===== config.mk =====
export PLATFORM = ihp-sg13g2
export DESIGN_NAME = stream_demux
export DESIGN_NICKNAME = d
export VERILOG_FILES = /design/src/rtl/stream_demux.sv
export SDC_FILE = /design/constraint.sdc
export NUM_CORES = 1
export LEC_CHECK = 0
export BUFFER_PORTS_ARGS = -buffer_cell sg13g2_buf_2
export CAP_MARGIN = 40
export CORE_UTILIZATION = 51
export DETAILED_ROUTE_END_ITERATION = 6
export PLACE_DENSITY_LB_ADDON = 0.15
export SYNTH_ARGS = -nofsm -noshare
export SYNTH_HDL_FRONTEND = slang
export SYNTH_SLANG_ARGS = --single-unit

===== constraint.sdc =====
create_clock -name clk -period 1.1 [get_ports clk]
set_input_delay 0.11 -clock clk [delete_from_list [all_inputs] [get_ports clk]]
set_output_delay 0.11 -clock clk [all_outputs]
set_load 0.01 [all_outputs]

===== src/rtl/stream_demux.sv =====
// stream_demux: registered 1-to-NUM_CH valid/ready demux; the select locks for a whole packet.
// Define STREAM_DEMUX_PKTCNT_EN to add saturating per-channel packet counters on pkt_cnt.
module stream_demux #(
  parameter int DATA_W = 8,
  parameter int NUM_CH = 4,
  parameter int SEL_W  = 2
) (
  input  logic                     clk,
  input  logic                     rst_n,
  input  logic [DATA_W-1:0]        in_data,
  input  logic                     in_valid,
  output logic                     in_ready,
  input  logic [SEL_W-1:0]         in_sel,
  input  logic                     in_last,
  output logic [NUM_CH*DATA_W-1:0] out_data,
  output logic [NUM_CH-1:0]        out_valid,
  input  logic [NUM_CH-1:0]        out_ready,
  output logic [NUM_CH-1:0]        out_last,
  output logic                     err_sel
`ifdef STREAM_DEMUX_PKTCNT_EN
  ,
  output logic [NUM_CH*16-1:0]     pkt_cnt
`endif
);
  typedef enum logic {IDLE, LOCKED} state_t;
  state_t                  r_state, w_state_nxt;
  logic [SEL_W-1:0]        r_lock_sel, w_ch;
  logic [NUM_CH-1:0]       r_full, r_last, w_wr;
  logic [NUM_CH*DATA_W-1:0] r_data;
  logic                    r_err, w_in_range, w_acc;
  always_comb begin
    w_ch        = r_state == LOCKED ? r_lock_sel : in_sel;
    w_in_range  = 32'(w_ch) < NUM_CH;
    in_ready    = rst_n & (w_in_range ? (!r_full[w_ch] | out_ready[w_ch]) : 1'b1);
    w_acc       = in_valid & in_ready;
    w_wr        = '0;
    if (w_acc & w_in_range) w_wr[w_ch] = 1'b1;
    w_state_nxt = r_state;
    if (w_acc) w_state_nxt = in_last ? IDLE : LOCKED;
  end
  always_ff @(posedge clk or negedge rst_n) begin
    if (!rst_n) begin
      r_state    <= IDLE;
      r_lock_sel <= '0;
    end else begin
      r_state <= w_state_nxt;
      if (r_state == IDLE && w_acc && !in_last) r_lock_sel <= in_sel;
    end
  end
  // A write wins over a drain in the same cycle, so the slot refills without a bubble.
  always_ff @(posedge clk or negedge rst_n) begin
    if (!rst_n) begin
      r_full <= '0;
      r_last <= '0;
      r_data <= '0;
      r_err  <= 1'b0;
    end else begin
      r_err <= w_acc & !w_in_range;
      for (int c = 0; c < NUM_CH; c++) begin
        if (w_wr[c]) begin
          r_full[c]                 <= 1'b1;
          r_last[c]                 <= in_last;
          r_data[c*DATA_W +: DATA_W] <= in_data;
        end else if (out_ready[c]) begin
          r_full[c] <= 1'b0;
        end
      end
    end
  end
  assign out_valid = r_full;
  assign out_last  = r_last;
  assign out_data  = r_data;
  assign err_sel   = r_err;
`ifdef STREAM_DEMUX_PKTCNT_EN
  for (genvar c = 0; c < NUM_CH; c++) begin : g_cnt
    logic [15:0] r_cnt;
    always_ff @(posedge clk or negedge rst_n) begin
      if (!rst_n) r_cnt <= '0;
      else if (r_full[c] && out_ready[c] && r_last[c] && r_cnt != 16'hFFFF) r_cnt <= r_cnt + 16'd1;
    end
    assign pkt_cnt[c*16 +: 16] = r_cnt;
  end
`endif
endmodule


==> impl_metrics.tcl, run 1 <==
set metrics [dict create \
    status "finished, violations left" \
    violations "setup timing" \
    ioPinCount 60 \
    crit_top_cell "mux2_1" \
    reg2reg_depth 6 \
    critPathMaxFanout 4 \
    worstSetupStartpoint "r_state" \
    vdd_drop_max_mv 17.97 \
    holdWs_ns 0.09630 \
    cp.required_ns 0.99 \
    numCtsBuffers 9 \
    crit_type "reg2out" \
    min_to "r_state" \
    vias 1204 \
    mostFrequentLayoutCells "62 x buf_2, 42 x dfrbpq_1, 40 x mux2_1" \
    grt_use_total_pct 6.826 \
    initial_core_util_pct 54.25 \
    taps 0 \
    max_freq_mhz 862.3 \
    die_h_um 115.0 \
    p_leak_nw 148.1 \
    drv_fanout 0 \
    power.switching_mw 1.201 \
    place_congestion 0.5488 \
    core_mm2 0.006024 \
    yosysWarningCount 1 \
    ys_seq_area_share_pct 64.46 \
    p_int_mw 4.349 \
    clk_latency_ns 0.22 \
    max_cap_viol_count 0 \
    synth_cell_type_count 21 \
    grt_max_degree 9 \
    switching_share_pct 21.63 \
    grt_pass1_wl_um 9432 \
    clockBufferDepth 2 \
    synth_area_mm2 0.003268 \
    rrSetupSlack_ns -0.01 \
    hold_buffers 0 \
    synth_fp_nets 140 \
    ys_ff_latch 43 \
    timing.rr.end "out_data[5]" \
    final_hold_viol_count 0 \
    slew_violations 0 \
    p_comb_share_pct 27.8 \
    timing.final.crit_share_pct 105.4 \
    port_buffers 58 \
    viasPerCell 5.706 \
    drtIter0Drc 34 \
    drc_errors 0 \
    path_buf_inv 1 \
    cts_root_buffer "buf_4" \
    startpoint_type "flip-flop" \
    dr.pass1.iters 4 \
    cts_sinks 43 \
    mostFrequentLayoutCell "buf_2" \
    p_per_area_mw_per_mm2 1348 \
    grt_pass1_vias 1380 \
    routed_wl_um 6172 \
    cp.arrival_ns 1.05 \
    hold_start "in_last" \
    htreeDepth 3 \
    synth_cells 122 \
    finalSetupViolations 18 \
    cts_tree "done" \
    setup_slack_ns -0.05971 \
    rows 20 \
    fin_tns_setup_ns -0.1426 \
    antenna_found_initial 0 \
    dieArea_mm2 0.01324 \
    wl_metal2_um 3130 \
    cp-end-kind "output pin" \
    slew_headroom_pct 91.04 \
    fin_crit_ns 1.160 \
    drtAntennaViolNets 0 \
    r2r_start "r_state" \
    max_stage_delay_ns 0.20 \
    skew_ns 0.003233 \
    metal4_length_um 53 \
    clkPwrFrac_pct 11.7 \
    num_antenna_cells 0 \
    hold_depth 2 \
    clk_pin_slew_ns 0.04 \
    hold_class "in2reg" \
    rsz0062_at_grt "true" \
    tightest_slew_ns 0.2247 \
    seq_power_share_pct 60.5 \
    critPathSlowestCell "mux2_2" \
    dp_hpwl_um 4789 \
    grt_overflow 0 \
    areaGrowthSynthToFinish_pct 25.99 \
    die_w_um 115.0 \
    metal3_length_um 2988 \
    cp_top_family "multiplexers" \
    wire_per_inst_um 29.25 \
    fillerInstances 285 \
    final_nets 226 \
    path_cells "mux2_2 > mux2_1 > mux2_1 > and2_1 > buf_2" \
    synth.avg_cell_area_um2 26.78 \
    drive_gt1_share_pct 39.81 \
]
## layer usage
layer | vias up | share of wire, % | track usage, %
Metal3 | 14 | 48 | 11.70
Metal1 | 639 | - | -
Metal4 | 0 | 0.86 | 0
Metal5 | - | 0 | 0
Metal2 | 551 | 51 | 16.09
## cell usage after synthesis (all sizes together)
cell type,count,share of area [%]
nor2b,1,0.39
and2,2,0.56
nor2,1,0.33
tielo,1,0.22
a21oi,3,0.83
nand2b,4,1.1
dfrbpq,43,64
buf,5,2.6
inv,3,0.50
nand2,7,1.6
mux4,1,1.2
nand3,2,0.56
o21ai,2,0.56
nor3,1,0.28
and3,2,0.78
nand3b,1,0.39
mux2,42,23
a22oi,1,0.33
## flip-flops by register name (all words and copies together) (netlist names)
signal	count
out_data	32
out_last	4
r_lock_sel	2
out_valid	4
r_state	1
## worst max-delay path by stage
stage	to	slack, ns	cells past startpoint
floorplan	out_data[16]	0.1	5
global route	in_ready	-0.13	5
finish	in_ready	-0.06	5
detailed placement	out_data[16]	-0.01	5
global placement	out_data[16]	0.02	5
CTS	in_ready	-0.07	5
## area by class of cell
type | instances | area (um2) | area share (%)
inverters | 3 | 16.33 | 0.3967
repair buffers | 80 | 772.9 | 18.77
multi-input cells | 70 | 1054 | 25.61
clock buffers | 9 | 130.6 | 3.173
clock inverters | 5 | 27.22 | 0.6611
tie cells | 1 | 7.258 | 0.1763
flip-flops and latches | 43 | 2108 | 51.21
## repair_timing
item | 4_1_cts | 5_1_grt
hold endpoints to repair | 0 | 0
setup endpoints to repair | 14 | 39
resized for setup | 5 | 6
setup buffers | 5 | 2
pin swaps | 3 | 2
## power by group through the flow
stage          clock, mW  combinational (mW)  sequential [mW]
6_report           0.650                1.54             3.36
3_5_place_dp           0                1.49             3.40
5_1_grt            0.719                1.67             3.42
3_3_place_gp           0                1.46             3.38
4_1_cts            0.664                1.54             3.37
2_1_floorplan          0               0.649             3.48
## stage by stage
stage | util (%) | std cells | power (mW) | area [um2] | setup WS, ns
after floorplan | - | 122 | 4.132 | 3268 | 0.09738
after global placement | 64.07 | 190 | 4.842 | 3859 | 0.02025
after detailed placement | 64.07 | 190 | 4.882 | 3859 | -0.01473
after CTS | 67.77 | 209 | 5.575 | 4082 | -0.07086
after global routing | 68.34 | 211 | 5.812 | 4117 | -0.1310
final | 68.34 | 211 | 5.549 | 4117 | -0.05971
## logic make-up (layout without fill, tap and decap cells)
family                 count (synthesis)  in the layout  share of synthesized area (%)
and+or+nand+nor                       21             21                          5.941
DFF                                   43             43                          64.46
other                                  1              1                         0.2221
AOI/OAI and AO/OA                      6              6                          1.720
buffers and inverters                  8             97                          3.054
muxes                                 43             43                          24.60
Note: power is estimated with default switching activity, not from simulation.
==> run 2: changes to the inputs <==
Settings changed: CORE_MARGIN set to 24, CORE_UTILIZATION 51 to 35.
==> impl_metrics.tcl, run 2 (synthesized netlist as in run 1, its figures left out) <==
set metrics [dict create \
    status "finished, violations left" \
    violations "setup timing" \
    hold_depth 2 \
    dr.pass1.iters 3 \
    drc_errors 0 \
    cp.required_ns 0.99 \
    hold_buffers 0 \
    dp_hpwl_um 5493 \
    slew_violations 0 \
    finish.utilization_pct 47.53 \
    reg2reg_depth 6 \
    placed_cell_area_mm2 0.003865 \
    vdd_drop_max_mv 23.99 \
    final_area_mm2 0.004160 \
    path_cells "mux2_2 > mux2_1 > mux2_1 > and2_1 > buf_2" \
    critPathSlowestCell "mux2_2" \
    cts_sinks 43 \
    drtAntennaViolNets 0 \
    p_per_area_mw_per_mm2 1349 \
    die_w_um 144.6 \
    clkPwrFrac_pct 11.9 \
    max_cap_viol_count 0 \
    crit_top_cell "mux2_1" \
    startpoint_type "flip-flop" \
    wire_per_inst_um 32.74 \
    htreeDepth 3 \
    cts_tree "done" \
    drtIter0Drc 56 \
    timing.final.crit_share_pct 106.5 \
    grt_use_total_pct 4.764 \
    switching_share_pct 22.37 \
    finalSetupViolations 19 \
    grt_max_degree 9 \
    final_hold_viol_count 0 \
    seq_power_share_pct 60.0 \
    cp-end-kind "output pin" \
    routed_wl_um 7071 \
    grt_overflow 0 \
    crit_type "reg2out" \
    ioPinCount 60 \
    p_int_mw 4.358 \
    hold_class "in2reg" \
    tightest_slew_ns 0.2296 \
    initial_core_util_pct 37.33 \
    final_nets 231 \
    taps 0 \
    critPathMaxFanout 4 \
    worst-path-stages 5 \
    power.switching_mw 1.256 \
    place_congestion 0.5515 \
    slew_headroom_pct 90.85 \
    cp.arrival_ns 1.06 \
    cp_top_family "multiplexers" \
    mostFrequentLayoutCell "buf_2" \
    clockBufferDepth 2 \
    cts_root_buffer "buf_4" \
    antenna_found_initial 0 \
    largest_reg_flops 32 \
    drv_fanout 0 \
    path_buf_inv 1 \
    max_stage_delay_ns 0.20 \
    die_h_um 144.6 \
    num_antenna_cells 0 \
    fillerInstances 496 \
    skew_ns 0.002613 \
    viasPerCell 5.634 \
    rsz0062_at_grt "true" \
    core_mm2 0.008753 \
    grt_pass1_vias 1397 \
    numCtsBuffers 9 \
    fin_crit_ns 1.171 \
    rows 24 \
    dieArea_mm2 0.02092 \
    p_leak_nw 315.8 \
    port_buffers 58 \
    vias 1217 \
    mostFrequentLayoutCells "59 x buf_2, 42 x dfrbpq_1, 40 x mux2_1" \
    max_freq_mhz 853.6 \
    clk_pin_slew_ns 0.04 \
    drive_gt1_share_pct 38.43 \
    grt_pass1_wl_um 10500 \
    setup_slack_ns -0.07144 \
    clk_latency_ns 0.23 \
    areaGrowthSynthToFinish_pct 27.32 \
    p_comb_share_pct 28.1 \
]
## run 2: changes by cell type in the layout (fill, tap and decap cells not counted), sizes merged
| cell | before | now |
|---|---|---|
| buf | 89 | 94 |
## run 2: metrics by stage
stage	power [mW]	std cells	hold WS, ns	TNS, ns	setup slack [ns]
after floorplan	4.132	122	0.1918	0	0.09738
final	5.614	216	0.07790	-0.1920	-0.07144
after detailed placement	4.929	190	0.2965	-0.07555	-0.01062
after CTS	5.670	214	0.06776	-0.2371	-0.08190
after global routing	5.913	216	0.06782	-2.441	-0.1468
after global placement	4.900	190	0.2904	0	0.008059
## run 2: timing repair
action / in CTS / in global routing
endpoints found under the setup margin: 37 / 39
cloned: 0 / 0
pin swaps: 4 / 2
setup buffers: 10 / 2
resized for setup: 11 / 1
## run 2: layout make-up
type                    count  area, um2  share of cell area (%)
tie cells                   1      7.258                  0.1744
inverters                   3      16.33                  0.3925
clock inverters             5      27.22                  0.6542
multi-input cells          70       1060                   25.47
clock buffers               9      130.6                   3.140
flip-flops and latches     43       2108                   50.68
repair buffers             85      811.0                   19.49
## run 2: path summary, 6_finish.rpt
kind / start / endpoint / slack (ns)
max reg2reg: r_state / out_data[30] / -0.02
min in group asynchronous: rst_n / out_data[26] / 0.27
min reg2reg: r_lock_sel[0] / r_lock_sel[0] / 0.31
max: r_state / in_ready / -0.07
max in group asynchronous: rst_n / out_data[3] / 0.38
min: in_last / r_state / 0.08
## run 2: layer usage
metal   part of all wire (%)  track usage (%)  vias to the layer above  wire length (um)
Metal1                     -                -                      647                 -
Metal5                     0                0                        -                 0
Metal4                  0.79                0                        0                56
Metal2                    52            11.35                      562              3673
Metal3                    47            8.059                        8              3341
## run 2: power groups by stage
stage	Clock, mW	Combinational [mW]	Sequential, mW
2_1_floorplan	0	0.649	3.48
3_3_place_gp	0	1.51	3.39
3_5_place_dp	0	1.53	3.40
4_1_cts	0.690	1.60	3.38
5_1_grt	0.763	1.72	3.43
6_report	0.671	1.58	3.37
==> run 3: changes to the inputs <==
Settings changed: ABC_AREA set to 1.
==> impl_metrics.tcl, run 3 <==
set metrics [dict create \
    status "finished, violations left" \
    violations "setup timing" \
    use_metal2_pct 12.73 \
    p_per_area_mw_per_mm2 1100 \
    post-place-ws_ns -0.3462 \
    mostFrequentLayoutCells "64 x buf_2, 55 x nand2_1, 43 x nand2_2, 43 x nand4_1, 42 x dfrbpq_1" \
    ys.flop_type "dfrbpq_1" \
    holdWs_ns 0.02041 \
    die_h_um 151.5 \
    dp_hpwl_um 7255 \
    clockBufferDepth 2 \
    routed_wl_um 9360 \
    synth_fp_nets 249 \
    grt_max_degree 9 \
    dieArea_mm2 0.02296 \
    max_freq_mhz 743.5 \
    startpoint_type "flip-flop" \
    ioPinCount 60 \
    grt_use_metal3_pct 9.708 \
    final_hold_viol_count 0 \
    slew_headroom_pct 90.63 \
    cp-end-kind "output pin" \
    fillerInstances 620 \
    rows 26 \
    slew_violations 0 \
    mostFrequentLayoutCell "buf_2" \
    setup_slack_ns -0.2450 \
    finalSetupViolations 44 \
    taps 0 \
    yosysTopAreaCell "dfrbpq_1" \
    finish.utilization_pct 51.34 \
    clk_pin_slew_ns 0.04 \
    synthTopCellsByCount "90 x nand2_1, 43 x dfrbpq_1, 43 x nand4_1, 12 x inv_1, 8 x nand2_2" \
    largest_reg_flops 32 \
    use_metal4_pct 0 \
    synth.area.top_cells "dfrbpq_1 56%, nand2_1 17%, nand4_1 12%, buf_8 2.5%, nand2_2 2.3%" \
    numCtsBuffers 9 \
    drive_gt1_share_pct 40.79 \
    grt_pass1_vias 2130 \
    fin_crit_ns 1.345 \
    yosysWarningCount 1 \
    htreeDepth 3 \
    skew_ns 0.002660 \
    yosysMostFrequentCell "nand2_1" \
    initial_core_util_pct 36.98 \
    yosys.area.top_type_share_pct 56.17 \
    critPathMaxFanout 6 \
    core_mm2 0.01014 \
    synth_area_mm2 0.003750 \
    cp.required_ns 0.99 \
    rsz0062_at_grt "true" \
    cts_tree "done" \
    clk_latency_ns 0.24 \
    grt_pass1_wl_um 14130 \
    ys_ff_latch 43 \
    viasPerCell 5.561 \
    max_cap_viol_count 0 \
    crit_type "reg2out" \
    drtIter0Drc 129 \
    dr.pass1.iters 4 \
    p_leak_nw 335.5 \
    hold_class "in2reg" \
    placed_cells 328 \
    final_cells 353 \
    ys_seq_area_share_pct 56.17 \
    fin_tns_setup_ns -7.823 \
    synth_cell_type_count 17 \
    num_antenna_cells 0 \
    cts_root_buffer "buf_4" \
    synth_cells 231 \
    p_total_mw 5.730 \
    drtAntennaViolNets 0 \
    vdd_drop_max_mv 19.07 \
    final_area_mm2 0.005207 \
    port_buffers 58 \
    vias 1963 \
    cts_sinks 43 \
    areaGrowthSynthToFinish_pct 38.85 \
    drv_fanout 0 \
    grt_overflow 0 \
    synth.avg_cell_area_um2 16.24 \
    die_w_um 151.5 \
    cp.arrival_ns 1.24 \
    wire_per_inst_um 26.52 \
    timing.final.crit_share_pct 122.3 \
    antenna_found_initial 0 \
    tightest_slew_ns 0.2349 \
    drc_errors 0 \
    top_usage_layer "Metal2" \
    final_nets 368 \
    place_congestion 0.4969 \
    placed_cell_area_mm2 0.004554 \
    grt_use_total_pct 5.537 \
]
==> run 3: repair_timing <==
action | CTS | global route
endpoints found under the hold margin | 0 | 2
setup buffers | 11 | 3
pin swaps | 9 | 17
hold buffers | 0 | 2
setup endpoints to repair | 44 | 44
gates resized for setup | 23 | 42
==> run 3: cell families (layout without fill, tap and decap cells) <==
kind of cell | count (synthesis) | in the layout | synth area share, %
AOI/OAI and AO/OA | 6 | 6 | 1.597
buffers and inverters | 28 | 150 | 6.870
and+or+nand+nor | 153 | 153 | 35.17
other | 1 | 1 | 0.1935
DFF | 43 | 43 | 56.17
==> run 3: where the power goes <==
group | switching [mW] | internal [mW]
Clock | 0.361 | 0.314
Sequential | 0.273 | 3.06
Combinational | 0.840 | 0.878
Total | 1.47 | 4.26
==> run 3: cell type report <==
class / count / area [um2] / area share (%)
flip-flops and latches: 43 / 2108 / 40.49
clock inverters: 5 / 27.22 / 0.5226
repair buffers: 123 / 1334 / 25.61
multi-input cells: 159 / 1524 / 29.27
inverters: 13 / 76.20 / 1.463
tie cells: 1 / 7.258 / 0.1394
clock buffers: 9 / 130.6 / 2.509
==> run 3: path summary, 6_finish.rpt <==
path | from | end | slack (ns) | depth (start not counted)
worst max-delay path | r_state | in_ready | -0.25 | 10
worst min-delay path | out_ready[0] | out_valid[0] | 0.02 | 2
max in group asynchronous | rst_n | out_data[31] | 0.45 | 4
worst min register to register | out_last[0] | out_last[0] | 0.29 | 2
worst max register to register | r_state | out_data[28] | -0.22 | 12
min in group asynchronous | rst_n | r_state | 0.34 | 3
==> run 3: critical path: stages, from the launching register on <==
cell and delay (ns):
dfrbpq_2 0.23, inv_4 0.04, nand2_2 0.03, nand2_2 0.11, nand2_2 0.07, nor2_2 0.04, nor2_2 0.05, nand2_2 0.06
a21oi_2 0.16, buf_8 0.13, buf_8 0.07
==> run 3: routing by layer <==
layer,vias up,share of wire (%),routed length (um)
Metal5,-,0,0
Metal4,0,0.67,63
Metal3,21,49,4616
Metal2,889,50,4680
Metal1,1053,-,-
